$ cat config.mk
export PLATFORM = asap7
export DESIGN_NAME = aq_gemac_arp_cache
export DESIGN_NICKNAME = d
export VERILOG_FILES = /design/src/rtl/aq_gemac_arp_cache.sv
export SDC_FILE = /design/constraint.sdc
export NUM_CORES = 1
export LEC_CHECK = 0
export ABC_AREA = 0
export BUFFER_PORTS_ARGS = -buffer_cell BUFx2_ASAP7_75t_R
export CAP_MARGIN = 25
export CORE_UTILIZATION = 56
export CORNER = WC
export DETAILED_ROUTE_END_ITERATION = 12
export HOLD_SLACK_MARGIN = 3.0
export PLACE_DENSITY_LB_ADDON = 0.08
export SETUP_SLACK_MARGIN = 30.0
export SLEW_MARGIN = 20
export SYNTH_ARGS = -nofsm -noshare
export SYNTH_HDL_FRONTEND = slang
export SYNTH_SLANG_ARGS = --single-unit
export TNS_END_PERCENT = 100
$ cat constraint.sdc
# times in ps, capacitances in fF
create_clock -name i_clk -period 2870 [get_ports i_clk]
set_clock_uncertainty 20 [all_clocks]
set_input_delay 430.5 -clock i_clk [delete_from_list [all_inputs] [get_ports i_clk]]
set_output_delay 430.5 -clock i_clk [all_outputs]
set_load 1 [all_outputs]
$ cat src/rtl/aq_gemac_arp_cache.sv
// ARP cache: IPv4->MAC table with tick-based aging, oldest-entry replacement
// and an ARP request/retry engine that resolves lookup misses.
module aq_gemac_arp_cache #(
  parameter int ENTRIES   = 4,
  parameter int AGE_W     = 8,
  parameter int TIMEOUT_W = 16,
  parameter int ATTEMPTS  = 3
) (
  input  logic                 i_clk,
  input  logic                 i_rst,
  input  logic                 i_tick,
  input  logic                 i_flush,
  input  logic                 i_learn_valid,
  input  logic [31:0]          i_learn_ip,
  input  logic [47:0]          i_learn_mac,
  input  logic                 i_lookup_req,
  input  logic [31:0]          i_lookup_ip,
  output logic                 o_lookup_busy,
  output logic                 o_lookup_done,
  output logic                 o_lookup_hit,
  output logic [47:0]          o_lookup_mac,
  output logic                 o_arp_req,
  output logic [31:0]          o_arp_req_ip,
  input  logic                 i_arp_ack,
  input  logic [TIMEOUT_W-1:0] i_timeout,
  output logic [4:0]           o_valid_count
);

  localparam int IDX_W = (ENTRIES > 1) ? $clog2(ENTRIES) : 1;
  localparam logic [3:0] ATT = ATTEMPTS[3:0];

  typedef enum logic [2:0] {S_IDLE, S_CMP, S_REQ, S_WAIT, S_DONE} state_t;

  logic [ENTRIES-1:0] r_valid;
  logic [31:0]        r_ip  [ENTRIES];
  logic [47:0]        r_mac [ENTRIES];
  logic [AGE_W-1:0]   r_age [ENTRIES];
  logic [4:0]         r_count;

  state_t             r_state;
  logic [31:0]        r_lk_ip;
  logic [3:0]         r_att;
  logic [TIMEOUT_W-1:0] r_timer;
  logic               r_busy, r_done, r_hit, r_arp_req;
  logic [47:0]        r_lk_mac;
  logic [31:0]        r_arp_ip;

  logic             w_lm_hit, w_free;
  logic [IDX_W-1:0] w_lm_idx, w_free_idx, w_old_idx, w_lrn_idx;
  logic [AGE_W-1:0] w_old_age;
  logic             w_cmp_hit;
  logic [47:0]      w_cmp_mac;
  logic [4:0]       w_pop;
  logic [TIMEOUT_W-1:0] w_tmo;
  logic             w_tmo_end, w_wait_hit;

  // Learn target: existing entry for this IP, else lowest free, else oldest
  always_comb begin
    w_lm_hit   = 1'b0;
    w_lm_idx   = '0;
    w_free     = 1'b0;
    w_free_idx = '0;
    w_cmp_hit  = 1'b0;
    w_cmp_mac  = '0;
    w_pop      = '0;
    for (int i = ENTRIES - 1; i >= 0; i--) begin
      if (r_valid[i] && (r_ip[i] == i_learn_ip)) begin
        w_lm_hit = 1'b1;
        w_lm_idx = IDX_W'(i);
      end
      if (!r_valid[i]) begin
        w_free     = 1'b1;
        w_free_idx = IDX_W'(i);
      end
      if (r_valid[i] && (r_ip[i] == r_lk_ip)) begin
        w_cmp_hit = 1'b1;
        w_cmp_mac = r_mac[i];
      end
      w_pop = w_pop + {4'd0, r_valid[i]};
    end
    w_old_idx = '0;
    w_old_age = r_age[0];
    for (int i = 1; i < ENTRIES; i++) begin
      if (r_age[i] > w_old_age) begin
        w_old_age = r_age[i];
        w_old_idx = IDX_W'(i);
      end
    end
    w_lrn_idx = w_lm_hit ? w_lm_idx : (w_free ? w_free_idx : w_old_idx);
  end

  assign w_tmo      = (i_timeout == '0) ? TIMEOUT_W'(1) : i_timeout;
  assign w_tmo_end  = (({1'b0, r_timer} + (TIMEOUT_W+1)'(1)) >= {1'b0, w_tmo});
  assign w_wait_hit = i_learn_valid && (i_learn_ip == r_lk_ip);

  always_ff @(posedge i_clk or posedge i_rst) begin
    if (i_rst) begin
      r_valid <= '0;
      r_count <= '0;
      for (int i = 0; i < ENTRIES; i++) begin
        r_ip[i]  <= '0;
        r_mac[i] <= '0;
        r_age[i] <= '0;
      end
    end else begin
      r_count <= w_pop;
      for (int i = 0; i < ENTRIES; i++) begin
        if (i_flush) begin
          r_valid[i] <= 1'b0;
          r_age[i]   <= '0;
        end else if (i_learn_valid && (w_lrn_idx == IDX_W'(i))) begin
          r_valid[i] <= 1'b1;
          r_ip[i]    <= i_learn_ip;
          r_mac[i]   <= i_learn_mac;
          r_age[i]   <= '0;
        end else if (i_tick && r_valid[i]) begin
          if (&r_age[i]) r_valid[i] <= 1'b0;
          else           r_age[i]   <= r_age[i] + AGE_W'(1);
        end
      end
    end
  end

  always_ff @(posedge i_clk or posedge i_rst) begin
    if (i_rst) begin
      r_state   <= S_IDLE;
      r_lk_ip   <= '0;
      r_att     <= '0;
      r_timer   <= '0;
      r_busy    <= 1'b0;
      r_done    <= 1'b0;
      r_hit     <= 1'b0;
      r_lk_mac  <= '0;
      r_arp_req <= 1'b0;
      r_arp_ip  <= '0;
    end else begin
      case (r_state)
        S_IDLE: if (i_lookup_req) begin
          r_lk_ip <= i_lookup_ip;
          r_att   <= '0;
          r_busy  <= 1'b1;
          r_state <= S_CMP;
        end
        S_CMP: if (w_cmp_hit) begin
          r_hit    <= 1'b1;
          r_lk_mac <= w_cmp_mac;
          r_done   <= 1'b1;
          r_state  <= S_DONE;
        end else begin
          r_arp_req <= 1'b1;
          r_arp_ip  <= r_lk_ip;
          r_state   <= S_REQ;
        end
        S_REQ: if (i_arp_ack) begin
          r_arp_req <= 1'b0;
          r_att     <= r_att + 4'd1;
          r_timer   <= '0;
          r_state   <= S_WAIT;
        end
        S_WAIT: begin
          r_timer <= r_timer + TIMEOUT_W'(1);
          if (w_wait_hit) begin
            r_hit    <= 1'b1;
            r_lk_mac <= i_learn_mac;
            r_done   <= 1'b1;
            r_state  <= S_DONE;
          end else if (w_tmo_end) begin
            if (r_att < ATT) begin
              r_arp_req <= 1'b1;
              r_state   <= S_REQ;
            end else begin
              r_hit    <= 1'b0;
              r_lk_mac <= '0;
              r_done   <= 1'b1;
              r_state  <= S_DONE;
            end
          end
        end
        S_DONE: begin
          r_done  <= 1'b0;
          r_busy  <= 1'b0;
          r_state <= S_IDLE;
        end
        default: r_state <= S_IDLE;
      endcase
    end
  end

  assign o_lookup_busy = r_busy;
  assign o_lookup_done = r_done;
  assign o_lookup_hit  = r_hit;
  assign o_lookup_mac  = r_lk_mac;
  assign o_arp_req     = r_arp_req;
  assign o_arp_req_ip  = r_arp_ip;
  assign o_valid_count = r_count;

endmodule

$ cat asap7_excerpts/config.mk
# Excerpt of asap7/config.mk
# The design's config.mk overrides what is set with ?=.
export DONT_USE_CELLS          = *x1p*_ASAP7* *xp*_ASAP7*
export DONT_USE_CELLS          += SDF* ICG*
export IO_PLACER_H             ?= M4
export IO_PLACER_V             ?= M5
export PLACE_DENSITY ?= 0.60
export MIN_ROUTING_LAYER       ?= M2
export MIN_CLK_ROUTING_LAYER   ?= M4
export MAX_ROUTING_LAYER       ?= M7
$ cat asap7_excerpts/tech.lef
# Excerpt of asap7/lef/asap7_tech_1x_201209.lef
LAYER M1
  TYPE ROUTING ;
  DIRECTION VERTICAL ;
  PITCH 0.036 ;
  WIDTH 0.018 ;
END M1
LAYER M2
  TYPE ROUTING ;
  DIRECTION HORIZONTAL ;
  WIDTH 0.018 ;
  PITCH 0.045 0.036 ;
END M2
LAYER M3
  TYPE ROUTING ;
  DIRECTION VERTICAL ;
  PITCH 0.036 ;
  WIDTH 0.018 ;
END M3
LAYER M4
  TYPE ROUTING ;
  DIRECTION HORIZONTAL ;
  PITCH 0.048 ;
  WIDTH 0.024 ;
END M4
LAYER M5
  TYPE ROUTING ;
  DIRECTION VERTICAL ;
  PITCH 0.048 ;
  WIDTH 0.024 ;
END M5
LAYER M6
  TYPE ROUTING ;
  DIRECTION HORIZONTAL ;
  PITCH 0.064 ;
  WIDTH 0.032 ;
END M6
LAYER M7
  TYPE ROUTING ;
  DIRECTION VERTICAL ;
  PITCH 0.064 ;
  WIDTH 0.032 ;
  TYPE ROUTING ;
  DIRECTION VERTICAL ;
END M7
# Excerpt of asap7/lef/asap7sc7p5t_28_R_1x_220121a.lef
SITE asap7sc7p5t
  CLASS CORE ;
  SIZE 0.054 BY 0.270 ;
END asap7sc7p5t
$ cat asap7_excerpts/setRC.tcl
# Excerpt of asap7/setRC.tcl
# Resistance in kohm and capacitance in fF, per um of wire. Final timing uses extracted values instead.
set_layer_rc -layer M2 -resistance 4.62311E-02 -capacitance 1.84542E-01
set_layer_rc -layer M3 -resistance 3.63251E-02 -capacitance 1.53955E-01
set_layer_rc -layer M4 -resistance 2.03083E-02 -capacitance 1.89434E-01
set_layer_rc -layer M5 -resistance 1.93005E-02 -capacitance 1.71593E-01
set_layer_rc -layer M6 -resistance 1.18619E-02 -capacitance 1.76146E-01
set_layer_rc -layer M7 -resistance 1.25311E-02 -capacitance 1.47030E-01
set_wire_rc -signal -resistance 3.23151E-02 -capacitance 1.73323E-01
set_wire_rc -clock -resistance 5.13971E-02 -capacitance 1.44549E-01
$ cat asap7_excerpts/cells.lib
/* An excerpt, not the whole library; the values are those that the flow read. Cells: for some kinds
   of gate, the type with the most instances after synthesis (run 1). It also covers part of the
   worst setup path after synthesis (run 1). Delay tables are given for some arcs of that path.
   Further tables are examples, with their first few index points only. All files have the units and
   conditions of the first. Other cells, attributes and tables are omitted. */
/* asap7/lib/NLDM/asap7sc7p5t_INVBUF_RVT_SS_nldm_220122.lib.gz */
library (asap7sc7p5t_INVBUF_RVT_SS_nldm_211120) {
  delay_model : table_lookup;
  capacitive_load_unit (1,ff);
  leakage_power_unit : "1pW";
  time_unit : "1ps";
  voltage_unit : "1V";
  nom_temperature : 100;
  nom_voltage : 0.63;
  operating_conditions (PVT_0P63V_100C) {
    process : 1;
    temperature : 100;
    voltage : 0.63;
  }
  lu_table_template (delay_template_7x7_x1) {
    variable_1 : input_net_transition;
    variable_2 : total_output_net_capacitance;
  }
  cell (BUFx2_ASAP7_75t_R) {
    area : 0.0729;
    pin (Y) {
      direction : output;
      function : "A";
      timing () {
        related_pin : "A";
        timing_sense : positive_unate;
        timing_type : combinational;
        cell_rise (delay_template_7x7_x1) {
          index_1 ("5, 10, 20, 40, 80, 160, 320");
          index_2 ("1.44, 2.88, 5.76, 11.52, 23.04, 46.08, 92.16");
          values ( \
            "24.4071, 29.7048, 39.3654, 58.0474, 95.0163, 168.819, 316.285", \
            "26.3042, 31.6256, 41.1868, 59.9505, 96.839, 170.67, 318.201", \
            "29.897, 35.1704, 44.8399, 63.53, 100.531, 174.337, 321.807", \
            "36.702, 41.9959, 51.6744, 70.2806, 107.291, 181.112, 328.579", \
            "46.8935, 52.3365, 62.1418, 80.8792, 117.768, 191.583, 339.081", \
            "60.9308, 66.7068, 76.5867, 95.437, 132.318, 205.994, 353.48", \
            "79.8397, 86.3696, 96.8407, 115.442, 152.355, 226.391, 373.977" \
          );
        }
      }
    }
    pin (A) {
      direction : input;
      capacitance : 0.5065;
    }
  }
  cell (INVx1_ASAP7_75t_R) {
    area : 0.04374;
    leakage_power () {
      value : 707.158;
    }
    pin (Y) {
      direction : output;
      function : "!A";
    }
    pin (A) {
      direction : input;
      capacitance : 0.578766;
    }
  }
}
/* asap7/lib/NLDM/asap7sc7p5t_OA_RVT_SS_nldm_211120.lib.gz */
library (asap7sc7p5t_OA_RVT_SS_nldm_211120) {
  cell (OA21x2_ASAP7_75t_R) {
    area : 0.10206;
    leakage_power () {
      value : 2495.68;
    }
    pin (Y) {
      direction : output;
      function : "(A1 * B) + (A2 * B)";
    }
    pin (A1) {
      direction : input;
      capacitance : 0.513005;
    }
    pin (A2) {
      direction : input;
      capacitance : 0.542924;
    }
    pin (B) {
      direction : input;
      capacitance : 0.531608;
    }
  }
}
/* asap7/lib/NLDM/asap7sc7p5t_SEQ_RVT_SS_nldm_220123.lib */
library (asap7sc7p5t_SEQ_RVT_SS_nldm_220123) {
  power_lut_template (passive_power_template_7x1) {
    variable_1 : input_transition_time;
  }
  cell (DFFASRHQNx1_ASAP7_75t_R) {
    area : 0.37908;
    leakage_power () {
      value : 4004.39;
    }
    pin (QN) {
      direction : output;
      function : "IQN";
    }
    pin (CLK) {
      direction : input;
      capacitance : 0.433982;
      internal_power () {
        when : "(!D * !RESETN * !SETN * !QN)";
        rise_power (passive_power_template_7x1) {
          index_1 ("5, 10, 20");
          values ( \
            "0.212268, 0.210696, 0.208206" \
          );
        }
      }
    }
    pin (D) {
      direction : input;
      capacitance : 0.527811;
    }
    pin (RESETN) {
      direction : input;
      capacitance : 0.704025;
    }
    pin (SETN) {
      direction : input;
      capacitance : 1.02641;
    }
    ff (IQN,IQNN) {
      clear : "!SETN";
      clocked_on : "CLK";
      next_state : "!D";
      preset : "!RESETN";
    }
  }
}
/* asap7/lib/NLDM/asap7sc7p5t_SIMPLE_RVT_SS_nldm_211120.lib.gz */
library (asap7sc7p5t_SIMPLE_RVT_SS_nldm_211120) {
  lu_table_template (delay_template_7x7_x1) {
    variable_1 : input_net_transition;
    variable_2 : total_output_net_capacitance;
  }
  cell (NOR2x1_ASAP7_75t_R) {
    area : 0.08748;
    pin (Y) {
      direction : output;
      function : "(!A * !B)";
      timing () {
        related_pin : "B";
        timing_sense : negative_unate;
        timing_type : combinational;
        cell_rise (delay_template_7x7_x1) {
          index_1 ("5, 10, 20, 40, 80, 160, 320");
          index_2 ("0.72, 1.44, 2.88, 5.76, 11.52, 23.04, 46.08");
          values ( \
            "12.1889, 16.9342, 26.1668, 44.5129, 81.1016, 154.208, 300.317", \
            "13.4956, 18.2622, 27.5688, 45.9378, 82.7083, 155.675, 301.895", \
            "16.5138, 21.2471, 30.6211, 48.9933, 85.4895, 158.619, 304.702", \
            "20.4932, 26.8619, 36.9603, 55.316, 91.9271, 164.929, 310.919", \
            "25.4163, 33.7926, 47.462, 68.3238, 104.858, 177.894, 323.032", \
            "30.898, 42.3245, 60.5409, 88.2329, 130.883, 203.894, 349.498", \
            "36.5327, 51.5052, 75.9461, 112.316, 169.817, 256.109, 400.973" \
          );
        }
      }
    }
    pin (A) {
      direction : input;
      capacitance : 0.940205;
    }
    pin (B) {
      direction : input;
      capacitance : 0.955654;
    }
  }
  cell (OR3x1_ASAP7_75t_R) {
    area : 0.08748;
    leakage_power () {
      value : 1201.74;
    }
    pin (Y) {
      direction : output;
      function : "(A) + (B) + (C)";
    }
    pin (A) {
      direction : input;
      capacitance : 0.549179;
    }
    pin (B) {
      direction : input;
      capacitance : 0.510903;
    }
    pin (C) {
      direction : input;
      capacitance : 0.511424;
    }
  }
  cell (OR4x1_ASAP7_75t_R) {
    area : 0.10206;
    pin (Y) {
      direction : output;
      function : "(A) + (B) + (C) + (D)";
      timing () {
        related_pin : "B";
        timing_sense : positive_unate;
        timing_type : combinational;
        cell_fall (delay_template_7x7_x1) {
          index_1 ("5, 10, 20, 40, 80, 160, 320");
          index_2 ("0.72, 1.44, 2.88, 5.76, 11.52, 23.04, 46.08");
          values ( \
            "53.5933, 59.8954, 70.001, 86.7188, 116.28, 172.637, 284.142", \
            "54.46, 60.7786, 70.8689, 87.5914, 117.189, 173.514, 285.011", \
            "56.2461, 62.5703, 72.6589, 89.3761, 118.943, 175.312, 286.807", \
            "60.2463, 66.5584, 76.6712, 93.4106, 122.963, 179.326, 290.829", \
            "68.0551, 74.5163, 84.7357, 101.497, 131.176, 187.468, 298.966", \
            "79.5323, 86.1476, 96.8014, 114.194, 144.554, 201.183, 312.567", \
            "98.5122, 105.698, 116.668, 134.674, 165.344, 222.549, 334.694" \
          );
        }
      }
    }
    pin (A) {
      direction : input;
      capacitance : 0.553988;
    }
    pin (B) {
      direction : input;
      capacitance : 0.50988;
    }
    pin (C) {
      direction : input;
      capacitance : 0.505853;
    }
    pin (D) {
      direction : input;
      capacitance : 0.524946;
    }
  }
}
# Word level (Yosys, flattened, before mapping)
# Cells that the tools add are included.
# Widths: inputs -> output; s select.
dict set report classes {
  n_addsub 10
  n_lt_le_gt_ge 5
  n_eq_ne 29
  muxes 98
  bitwise 2
  reduce_logical 59
}
# operator count
set ops {}
lappend ops {{$mux 48} 8}
lappend ops {{$eq 32x32->1} 9}
lappend ops {{$mux 8} 18}
lappend ops {{$pmux 48 s2} 1}
lappend ops {{$mux 1} 42}
lappend ops {{$add 8x1->8 const B} 4}
lappend ops {{$mux 16} 2}
lappend ops {{$pmux 16 s2} 1}
lappend ops {{$reduce_and 2->1} 16}
lappend ops {{$reduce_and 8->1} 4}
lappend ops {{$reduce_bool 3->1} 10}
lappend ops {{$gt 8x8->1} 3}
lappend ops {{$mux 2} 12}
lappend ops {{$mux 3} 6}
lappend ops {{$ne 3x3->1 const B} 6}
lappend ops {{$add 16x1->17 const B} 1}
lappend ops {{$ge 17x16->1} 1}
lappend ops {{$logic_and 1x1->1} 17}
lappend ops {{$add 16x1->16 const B} 1}
lappend ops {{$logic_not 16->1} 1}
lappend ops {{$ne 2x2->1 const B} 7}
lappend ops {{$pmux 3 s4} 1}
lappend ops {{$mux 4} 2}
lappend ops {{$pmux 4 s2} 1}
lappend ops {{19 further kinds} 29}
dict set report word_totals {
  ff_bits 499
  in_bits 135
  word_cells 230
}

# Longest topological paths before layout
# Gate-level depths: netlist (run 1).
dict set report logic_depth {
  ltp_word 12
  depth_mapped 24
}

# Least setup slack after synthesis (run 1)
# No wires, ideal clock.
dict set report synth_path {
  kind {input to register}
  startpoint {input i_learn_ip[10]}
  endpoint {register r_ip[32] (netlist bit)}
  t_arrival_ps 1140.7
  required_time_ps 2815.9
  setup_slack_ps 1675.1
  cell_stages 16
  n_path_buf 3
  cell_sequence {BUFx2 XNOR2x2 OR4x1 OR5x1 OR5x1 OR5x1 NOR2x1 INVx1 OA21x2 OA21x2 OR3x1 OR3x1 BUFx3 NOR2x1 BUFx2 OA21x2}
}
dict set report synth_via {
  elab_chain_cells 10
  elab_cells_between_ends 20
  cone_classes {eq/ne (5); mux (9); reduce/logical (6)}
}
# item line
set synth_rtl {}
lappend synth_rtl {{start, declared} 14} ;# input logic [31:0] i_learn_ip,
lappend synth_rtl {{$eq 32x32->1} 67} ;# if (r_valid[i] && (r_ip[i] == i_learn_ip)) begin
lappend synth_rtl {{$logic_and 1x1->1} 67}
lappend synth_rtl {{$mux 2 or $mux 1 (tied branches) (4 in a row)} 67}
lappend synth_rtl {{$mux 2 (*)} 89} ;# w_lrn_idx = w_lm_hit ? w_lm_idx : (w_free ? w_free_idx : w_old_idx);
lappend synth_rtl {{$eq 2x2->1 (*)} 111} ;# end else if (i_learn_valid && (w_lrn_idx == IDX_W'(i))) begin
lappend synth_rtl {{$logic_and 1x1->1 (*)} 111}
lappend synth_rtl {{$reduce_and 2->1 (no source line) (*)} --}
lappend synth_rtl {{end signal, assigned by index} 113} ;# r_ip[i] <= i_learn_ip;
lappend synth_rtl {{end, declared} 35} ;# logic [31:0] r_ip [ENTRIES];
# Every way passes the cells marked *; elsewhere a longest branch is shown, timed or not.
# A chain may end at the register's enable or synchronous reset.

# Worst setup path in the final report (run 1)
dict set report layout_path {
  startpoint {register r_age[27] (netlist bit)}
  endpoint {register r_ip[104] (netlist bit)}
}
dict set report layout_via {
  elab_chain_cells 11
  elab_cells_between_ends 13
  cone_classes {order compare (3); mux (7); reduce/logical (3)}
}
# item line
set layout_rtl {}
lappend layout_rtl {{start, declared} 37} ;# logic [AGE_W-1:0] r_age [ENTRIES];
lappend layout_rtl {{start signal, assigned by index} 118} ;# else r_age[i] <= r_age[i] + AGE_W'(1);
lappend layout_rtl {{$gt 8x8->1} 84} ;# if (r_age[i] > w_old_age) begin
lappend layout_rtl {{$mux 8} 84}
lappend layout_rtl {{$gt 8x8->1} 84}
lappend layout_rtl {{$mux 8} 84}
lappend layout_rtl {{$gt 8x8->1} 84}
lappend layout_rtl {{$mux 2 (*)} 84}
lappend layout_rtl {{$mux 2 (*) (2 in a row)} 89}
lappend layout_rtl {{$logic_not 2->1 (*)} 111}
lappend layout_rtl {{$logic_and 1x1->1 (*)} 111}
lappend layout_rtl {{$reduce_and 2->1 (no source line) (*)} --}
# Marks and branches as above.

# Cells and area after synthesis (run 1), for the excerpt's cell types
# lib_cell count area_um2
set synth_cells_by_type {}
lappend synth_cells_by_type {DFFASRHQNx1 498 188.782}
lappend synth_cells_by_type {INVx1 493 21.564}
lappend synth_cells_by_type {OA21x2 422 43.069}
lappend synth_cells_by_type {OR3x1 345 30.181}
lappend synth_cells_by_type {BUFx2 194 14.143}
lappend synth_cells_by_type {NOR2x1 82 7.173}
lappend synth_cells_by_type {OR4x1 63 6.430}
lappend synth_cells_by_type {{types not in the excerpt (37)} 1126 131.424}
lappend synth_cells_by_type {total 3223 442.765}

# Worst setup path after synthesis (run 1), arc by arc
# No wires, ideal clock.
dict set report synth_path_start {
  kind {input to register}
  input_arrival_ps 430.5
}
# lib_cell arc edge_in_out input_transition_ps fanout load_fF arc_delay_ps t_out_ps
set synth_arcs {}
lappend synth_arcs {BUFx2 {A -> Y} {rise -> rise} 0.0 10 7.07 41.8 472.3}
lappend synth_arcs {XNOR2x2 {A -> Y} {rise -> fall} 55.5 1 0.51 61.9 534.2}
lappend synth_arcs {OR4x1 {B -> Y} {fall -> fall} 14.4 1 0.48 53.2 587.4}
lappend synth_arcs {OR5x1 {A -> Y} {fall -> fall} 19.9 1 0.48 58.4 645.8}
lappend synth_arcs {OR5x1 {A -> Y} {fall -> fall} 23.5 1 0.48 59.2 705.0}
lappend synth_arcs {OR5x1 {A -> Y} {fall -> fall} 23.4 1 0.95 63.8 768.8}
lappend synth_arcs {NOR2x1 {B -> Y} {fall -> rise} 28.8 2 1.65 25.1 793.9}
lappend synth_arcs {INVx1 {A -> Y} {rise -> fall} 33.7 1 0.53 15.1 809.0}
lappend synth_arcs {OA21x2 {B -> Y} {fall -> fall} 14.7 2 1.04 27.2 836.2}
lappend synth_arcs {OA21x2 {B -> Y} {fall -> fall} 16.1 1 0.51 26.0 862.2}
lappend synth_arcs {OR3x1 {C -> Y} {fall -> fall} 15.0 3 1.64 52.1 914.3}
lappend synth_arcs {OR3x1 {A -> Y} {fall -> fall} 28.0 1 0.59 44.4 958.7}
lappend synth_arcs {BUFx3 {A -> Y} {fall -> fall} 17.6 9 6.50 39.5 998.2}
lappend synth_arcs {NOR2x1 {B -> Y} {fall -> rise} 28.8 9 4.60 44.4 1042.6}
lappend synth_arcs {BUFx2 {A -> Y} {rise -> rise} 75.1 10 5.43 59.7 1102.4}
lappend synth_arcs {OA21x2 {A2 -> Y} {rise -> rise} 45.2 1 0.53 38.4 1140.7}
dict set report synth_capture {
  t_arrival_ps 1140.7
  required_time_ps 2815.9
  setup_slack_ps 1675.1
}

==> results of run 1 <==
## cell type report
class / instances / area share [%]
multi-input cells: 1979 / 43.5
flip-flops and latches: 498 / 38.6
repair buffers: 276 / 4.91
tie cells: 500 / 4.47
inverters: 493 / 4.43
clock buffers: 41 / 2.22
well taps: 258 / 1.54
clock inverters: 13 / 0.349
## per-layer routing
layer / wire [microns] / share of wire [%] / vias to the layer above / track usage (%)
M1: - / - / 11624 / -
M2: 3940 / 32 / 19005 / 37.0
M3: 5900 / 48 / 3241 / 32.1
M4: 1900 / 16 / 427 / 4.59
M5: 496 / 4.1 / 13 / 3.50
M6: 11 / 0.090 / 0 / 0
M7: 0 / 0 / - / 0
## power groups by stage
stage	Combinational [mW]	Sequential, mW	Clock (mW)
final	0.378	0.294	0.125
after global routing	0.391	0.296	0.129
after CTS	0.369	0.292	0.125
after detailed placement	0.367	0.295	0
after global placement	0.364	0.294	0
after floorplan	0.333	0.279	0
## synth_stat cells, types with 3 or more instances
cell type and instances:
DFFASRHQNx1 498, INVx1 493, OA21x2 422, OR3x1 345
AO21x1 228, BUFx2 194, AO22x1 129, XOR2x2 101
NOR2x1 82, NAND2x1 80, XNOR2x2 72, OAI22x1 67
OR4x1 63, OR2x2 62, OA211x2 57, AND3x1 56
BUFx3 43, OAI21x1 33, AND2x2 26, OR5x1 26
AO221x1 24, AOI21x1 24, AND4x1 14, BUFx6f 12
AND5x1 11, AO32x1 11, AOI22x1 10, AO211x2 5
AO222x2 5, MAJx2 4, NOR3x1 4, OA22x2 4
AOI211x1 3
## registers in the layout (all words and copies together) (netlist names), 4 cells and up
register,flops
r_lk_ip,32
r_timer,16
o_arp_req_ip,32
r_age,32
r_att,4
r_valid,4
r_ip,128
r_mac,192
o_lookup_mac,48
## worst paths after layout
| path | from | endpoint | slack, ps |
|---|---|---|---|
| min in group asynchronous | i_rst | o_lookup_mac[37] | 269 |
| min | r_ip[107] | r_ip[107] | 80 |
| min reg2reg | r_ip[107] | r_ip[107] | 80 |
| max in group asynchronous | i_rst | r_age[12] | 1997 |
| max | r_age[27] | r_ip[104] | 1325 |
| max reg2reg | r_age[27] | r_ip[104] | 1325 |
## critical path, stage by stage, from the launching register on
cell	delay, ps
DFFASRHQNx1	146
XOR2x2	70
NOR2x1	18
AO32x1	68
AOI211x1	94
OR3x1	64
OA211x2	55
OA211x2	54
OA221x2	80
OR4x1	76
AND3x1	36
OR5x1	76
OR4x1	61
OA21x2	40
NAND2x1	24
AO21x2	92
BUFx6f	121
BUFx2	91
BUFx10	52
BUFx10	45
AO21x1	31
OA21x2	33
## per-stage QoR
stage	power [mW]	utilization [%]	instance area (sq um)	setup WS, ps	hold WS, ps
floorplan	0.612	-	465	1209	71.9
global placement	0.658	60.4	472	1355	77.5
detailed placement	0.662	60.4	472	1352	79.7
CTS	0.785	62.0	484	1348	79.4
global route	0.816	62.6	489	1282	82.1
finish	0.798	62.6	489	1325	79.6
## cell families (layout without fill, tap and decap cells)
group / after synthesis / count (layout) / synth area share (%)
fa+ha+maj: 5 / 5 / 0.165
compound gates: 1027 / 1027 / 25.6
other cells: 2 / 500 / 0.0198
flops: 498 / 498 / 42.6
xor+xnor: 173 / 173 / 6.27
simple gates: 774 / 774 / 15.9
buf+inv: 744 / 823 / 9.36
==> impl_metrics.tcl, run 1 <==
set metrics [dict create \
    portBuffers 221 \
    die_height_microns 30.1 \
    setup-tns-final_ps 0 \
    grt_pass1_vias 30144 \
    dr.pass1.iters 4 \
    start_util_pct 56.7 \
    mostFrequentLayoutCells "DFFASRHQNx1, TIEHIx1, INVx1" \
    seqCellArea_sq_um 189 \
    ir_drop_uv 1180 \
    syn2layout_area_growth_pct 10.4 \
    status "completed" \
    clockRootBuffer "BUFx8" \
    ys.flop_type "DFFASRHQNx1" \
    vias_per_cell 8.45 \
    rsz0062_at_grt "no" \
    r2r_cells 21 \
    syn_area_sq_um 443 \
    min_period_over_period_pct 53.8 \
    async_flop_share_pct 100 \
    crit_arrival_ps 1634 \
    critPathLaunchType "register" \
    pin_count 224 \
    power_density_nw_per_um2 1630 \
    ys_ff_latch 498 \
    path_clk_slew_ps 26 \
    core.rowCount 103 \
    core_area_sq_um 781 \
    endpoint_kind "register" \
    power.leakage_nw 4930 \
    wl_per_cell_microns 3.02 \
    crit_required_ps 2959 \
    cts_setup_buffers 0 \
    cp_max_fo 104 \
    grt_usage_pct 15.7 \
    drc 0 \
    place_inst 3987 \
    syn_inst 3223 \
    yosys_warnings 1 \
    power_frac_comb_pct 47.4 \
    vias 34310 \
    die_w_microns 30.1 \
    internal_power_uw 481 \
    final_cells 4058 \
    grt_pass1_wl_microns 17800 \
    cts_hold_buf 0 \
    fp.dieArea_sq_um 907 \
    fin_crit_ps 1545 \
    cts-resized-gates 0 \
    cts.sinks 498 \
    worst-slew-pin-transition_ps 255 \
    drt_iter0_drc 1082 \
    insertion_delay_ps 156 \
    drive_above_1_share_pct 28.9 \
    drv_cap 0 \
    wl_microns 12200 \
    synth_top_area_share_pct 42.6 \
    p_switching_uw 311 \
    post-dp-hpwl_microns 8060 \
    grt_overflow 0 \
    hold_depth 1 \
    power_frac_clock_pct 15.6 \
    synthTopCellsByArea "DFFASRHQNx1, OA21x2, OR3x1, INVx1, AO21x1" \
    cts.path.max_buffers 3 \
    hp-class "register to register" \
    grt_max_degree 120 \
    cts_tree "done" \
    ant_nets 0 \
    hold_violations 0 \
    cts_max_level 1 \
    max_freq_mhz 647 \
    p_sw_share_pct 39.0 \
    multiInputGateArea_sq_um 212 \
    n_antenna_cell 0 \
    nFillCells 4234 \
    yosysUniqueCellTypes 44 \
    place_congestion 0.693 \
    relSlewSlack_pct 20.4 \
    setup_viol 0 \
    yosysTopAreaCell "DFFASRHQNx1" \
    seqPwrFrac_pct 36.9 \
    layout.nets 3913 \
    path_class "register to register" \
    post_synth.cell_area_avg_sq_um 0.137 \
    slew_viol_final 0 \
    ys_seq_area_share_pct 42.6 \
    numCtsBuffers 29 \
]
Note: power is estimated with default switching activity, not from simulation.
==> run 2: changes to the inputs <==
- ABC_AREA: 0 -> 1
- CORE_UTILIZATION: 56 -> 60
- clock period: 2870 -> 1560 ps (I/O delays scaled with it)
==> impl_metrics.tcl, run 2 <==
set metrics [dict create \
    status "completed" \
    syn_area_sq_um 501 \
    place_congestion 0.667 \
    cp_common_cell "AOI21x1" \
    grt_max_degree 85 \
    power_density_nw_per_um2 2040 \
    wl_per_cell_microns 2.79 \
    fin_util_pct 66.4 \
    relSlewSlack_pct 14.6 \
    ys.flop_type "DFFASRHQNx1" \
    cts_setup_buffers 0 \
    portBuffers 221 \
    dr.pass1.iters 4 \
    critPathLaunchType "register" \
    vias 36348 \
    cts.path.max_buffers 3 \
    die_w_microns 30.9 \
    cp_slowest_cell "DFFASRHQNx1" \
    cts.sinks 498 \
    yosysMostFrequentCell "INVx1" \
    hold_violations 0 \
    rsz0062_at_grt "no" \
    core_area_sq_um 825 \
    wl_microns 12600 \
    insertion_delay_ps 157 \
    synth_common_cells "INVx1, OAI21x1, DFFASRHQNx1, NAND2x1, BUFx2" \
    vias_per_cell 8.02 \
    syn2layout_area_growth_pct 9.45 \
    crit_required_ps 1649 \
    cp_slowest_stage_delay_ps 118 \
    post_synth.cell_area_avg_sq_um 0.136 \
    yosysUniqueCellTypes 42 \
    cp_num_buf_inv 5 \
    n_antenna_cell 0 \
    path_class "register to register" \
    cts_tree "done" \
    slew_viol_final 0 \
    nFillCells 4568 \
    ir_drop_uv 1080 \
    numCtsBuffers 31 \
    grt_pass1_vias 31592 \
    cp_top_family "simple AND/OR/NAND/NOR gates" \
    cts_hold_buf 0 \
    drv_cap 0 \
    path_clk_slew_ps 25 \
    setup_viol 0 \
    async_flop_share_pct 100 \
    cp_max_fo 27 \
    grt_usage_pct 15.5 \
    drt_iter0_drc 909 \
    place_inst 4464 \
    crit_arrival_ps 1438 \
    grt_overflow 0 \
    hp-class "register to register" \
    total_power_mw 1.12 \
    cts-resized-gates 0 \
    yosysTopAreaCell "DFFASRHQNx1" \
    final_common_cell "INVx1" \
    min_period_over_period_pct 86.5 \
    worst_slack_ps 211 \
    power.leakage_nw 5200 \
    start_util_pct 60.7 \
    cts_max_level 1 \
    ys_seq_area_share_pct 37.7 \
    layout.nets 4381 \
    ant_nets 0 \
    pin_count 224 \
    clockRootBuffer "BUFx8" \
    post-dp-hpwl_microns 8940 \
    setup-tns-final_ps 0 \
    drive_above_1_share_pct 15.3 \
    grt_pass1_wl_microns 18700 \
    yosys_warnings 1 \
    worst-slew-pin-transition_ps 273 \
    max_freq_mhz 741 \
    fp.dieArea_sq_um 954 \
    synthTopCellsByArea "DFFASRHQNx1, OAI21x1, NAND3x1, INVx1, NAND2x1" \
    fin_crit_ps 1349 \
    core.rowCount 106 \
    top_register "r_mac" \
    ys_ff_latch 498 \
    place_ws_ps 212 \
    die_height_microns 30.9 \
    mostFrequentLayoutCells "INVx1, OAI21x1, DFFASRHQNx1, TIEHIx1, NAND2x1" \
    final_cells 4534 \
    drc 0 \
    synth_top_area_share_pct 37.7 \
    largest_reg_flops 192 \
    endpoint_kind "register" \
    syn_inst 3679 \
]
[run 2: worst paths after layout]
check | from | end | slack (ps) | depth (start not counted)
setup / recovery | r_age[29] | r_mac[75] | 211 | 28
max in group asynchronous | i_rst | o_lookup_mac[46] | 1010 | 4
hold / removal | o_lookup_mac[47] | o_lookup_mac[47] | 63 | 1
hold reg to reg | o_lookup_mac[47] | o_lookup_mac[47] | 63 | 1
min in group asynchronous | i_rst | o_valid_count[1] | 101 | 2
setup reg to reg | r_age[29] | r_mac[75] | 211 | 28
[run 2: per-layer routing]
layer  wire [microns]  vias up  track usage (%)
M1                  -    12648                -
M2               4130    20403             36.8
M3               6430     2960             32.8
M4               1700      323             3.55
M5                372       12             2.83
M6                  8        2                0
M7                  4        -           0.0405
[run 2: cell type report]
class,count,area [sq um],area share (%)
clock inverter,12,1.22,0.223
multi-input combinational,2238,260,47.4
tie,500,21.9,3.99
timing repair buffer,310,27.8,5.08
clock buffer,44,11.4,2.08
inverter,666,29.3,5.35
tap,266,7.76,1.42
sequential,498,189,34.4
[run 2: through the flow]
step	cell area, sq um	hold WS, ps
finish	548	63.1
detailed placement	532	64.8
floorplan	523	59.4
global placement	531	63.5
global route	548	67.4
CTS	544	64.9
[run 2: cells by family (layout without fill, tap and decap cells)]
kind of cell / after synthesis / count (layout) / share of synthesized area, %
xor gates and xnor gates: 177 / 177 / 5.67
adders and majority gates: 1 / 1 / 0.0408
DFF: 498 / 498 / 37.7
buffers and inverters: 941 / 1032 / 10.4
and+or+nand+nor: 916 / 916 / 19.3
AOI/OAI and AO/OA: 1144 / 1144 / 26.9
other: 2 / 500 / 0.0175
[run 2: power by group]
part | internal, mW | switching [mW] | total (mW)
logic | 0.200 | 0.276 | 0.480
clock network | 0.124 | 0.112 | 0.237
registers | 0.323 | 0.0750 | 0.399
total | 0.647 | 0.464 | 1.12
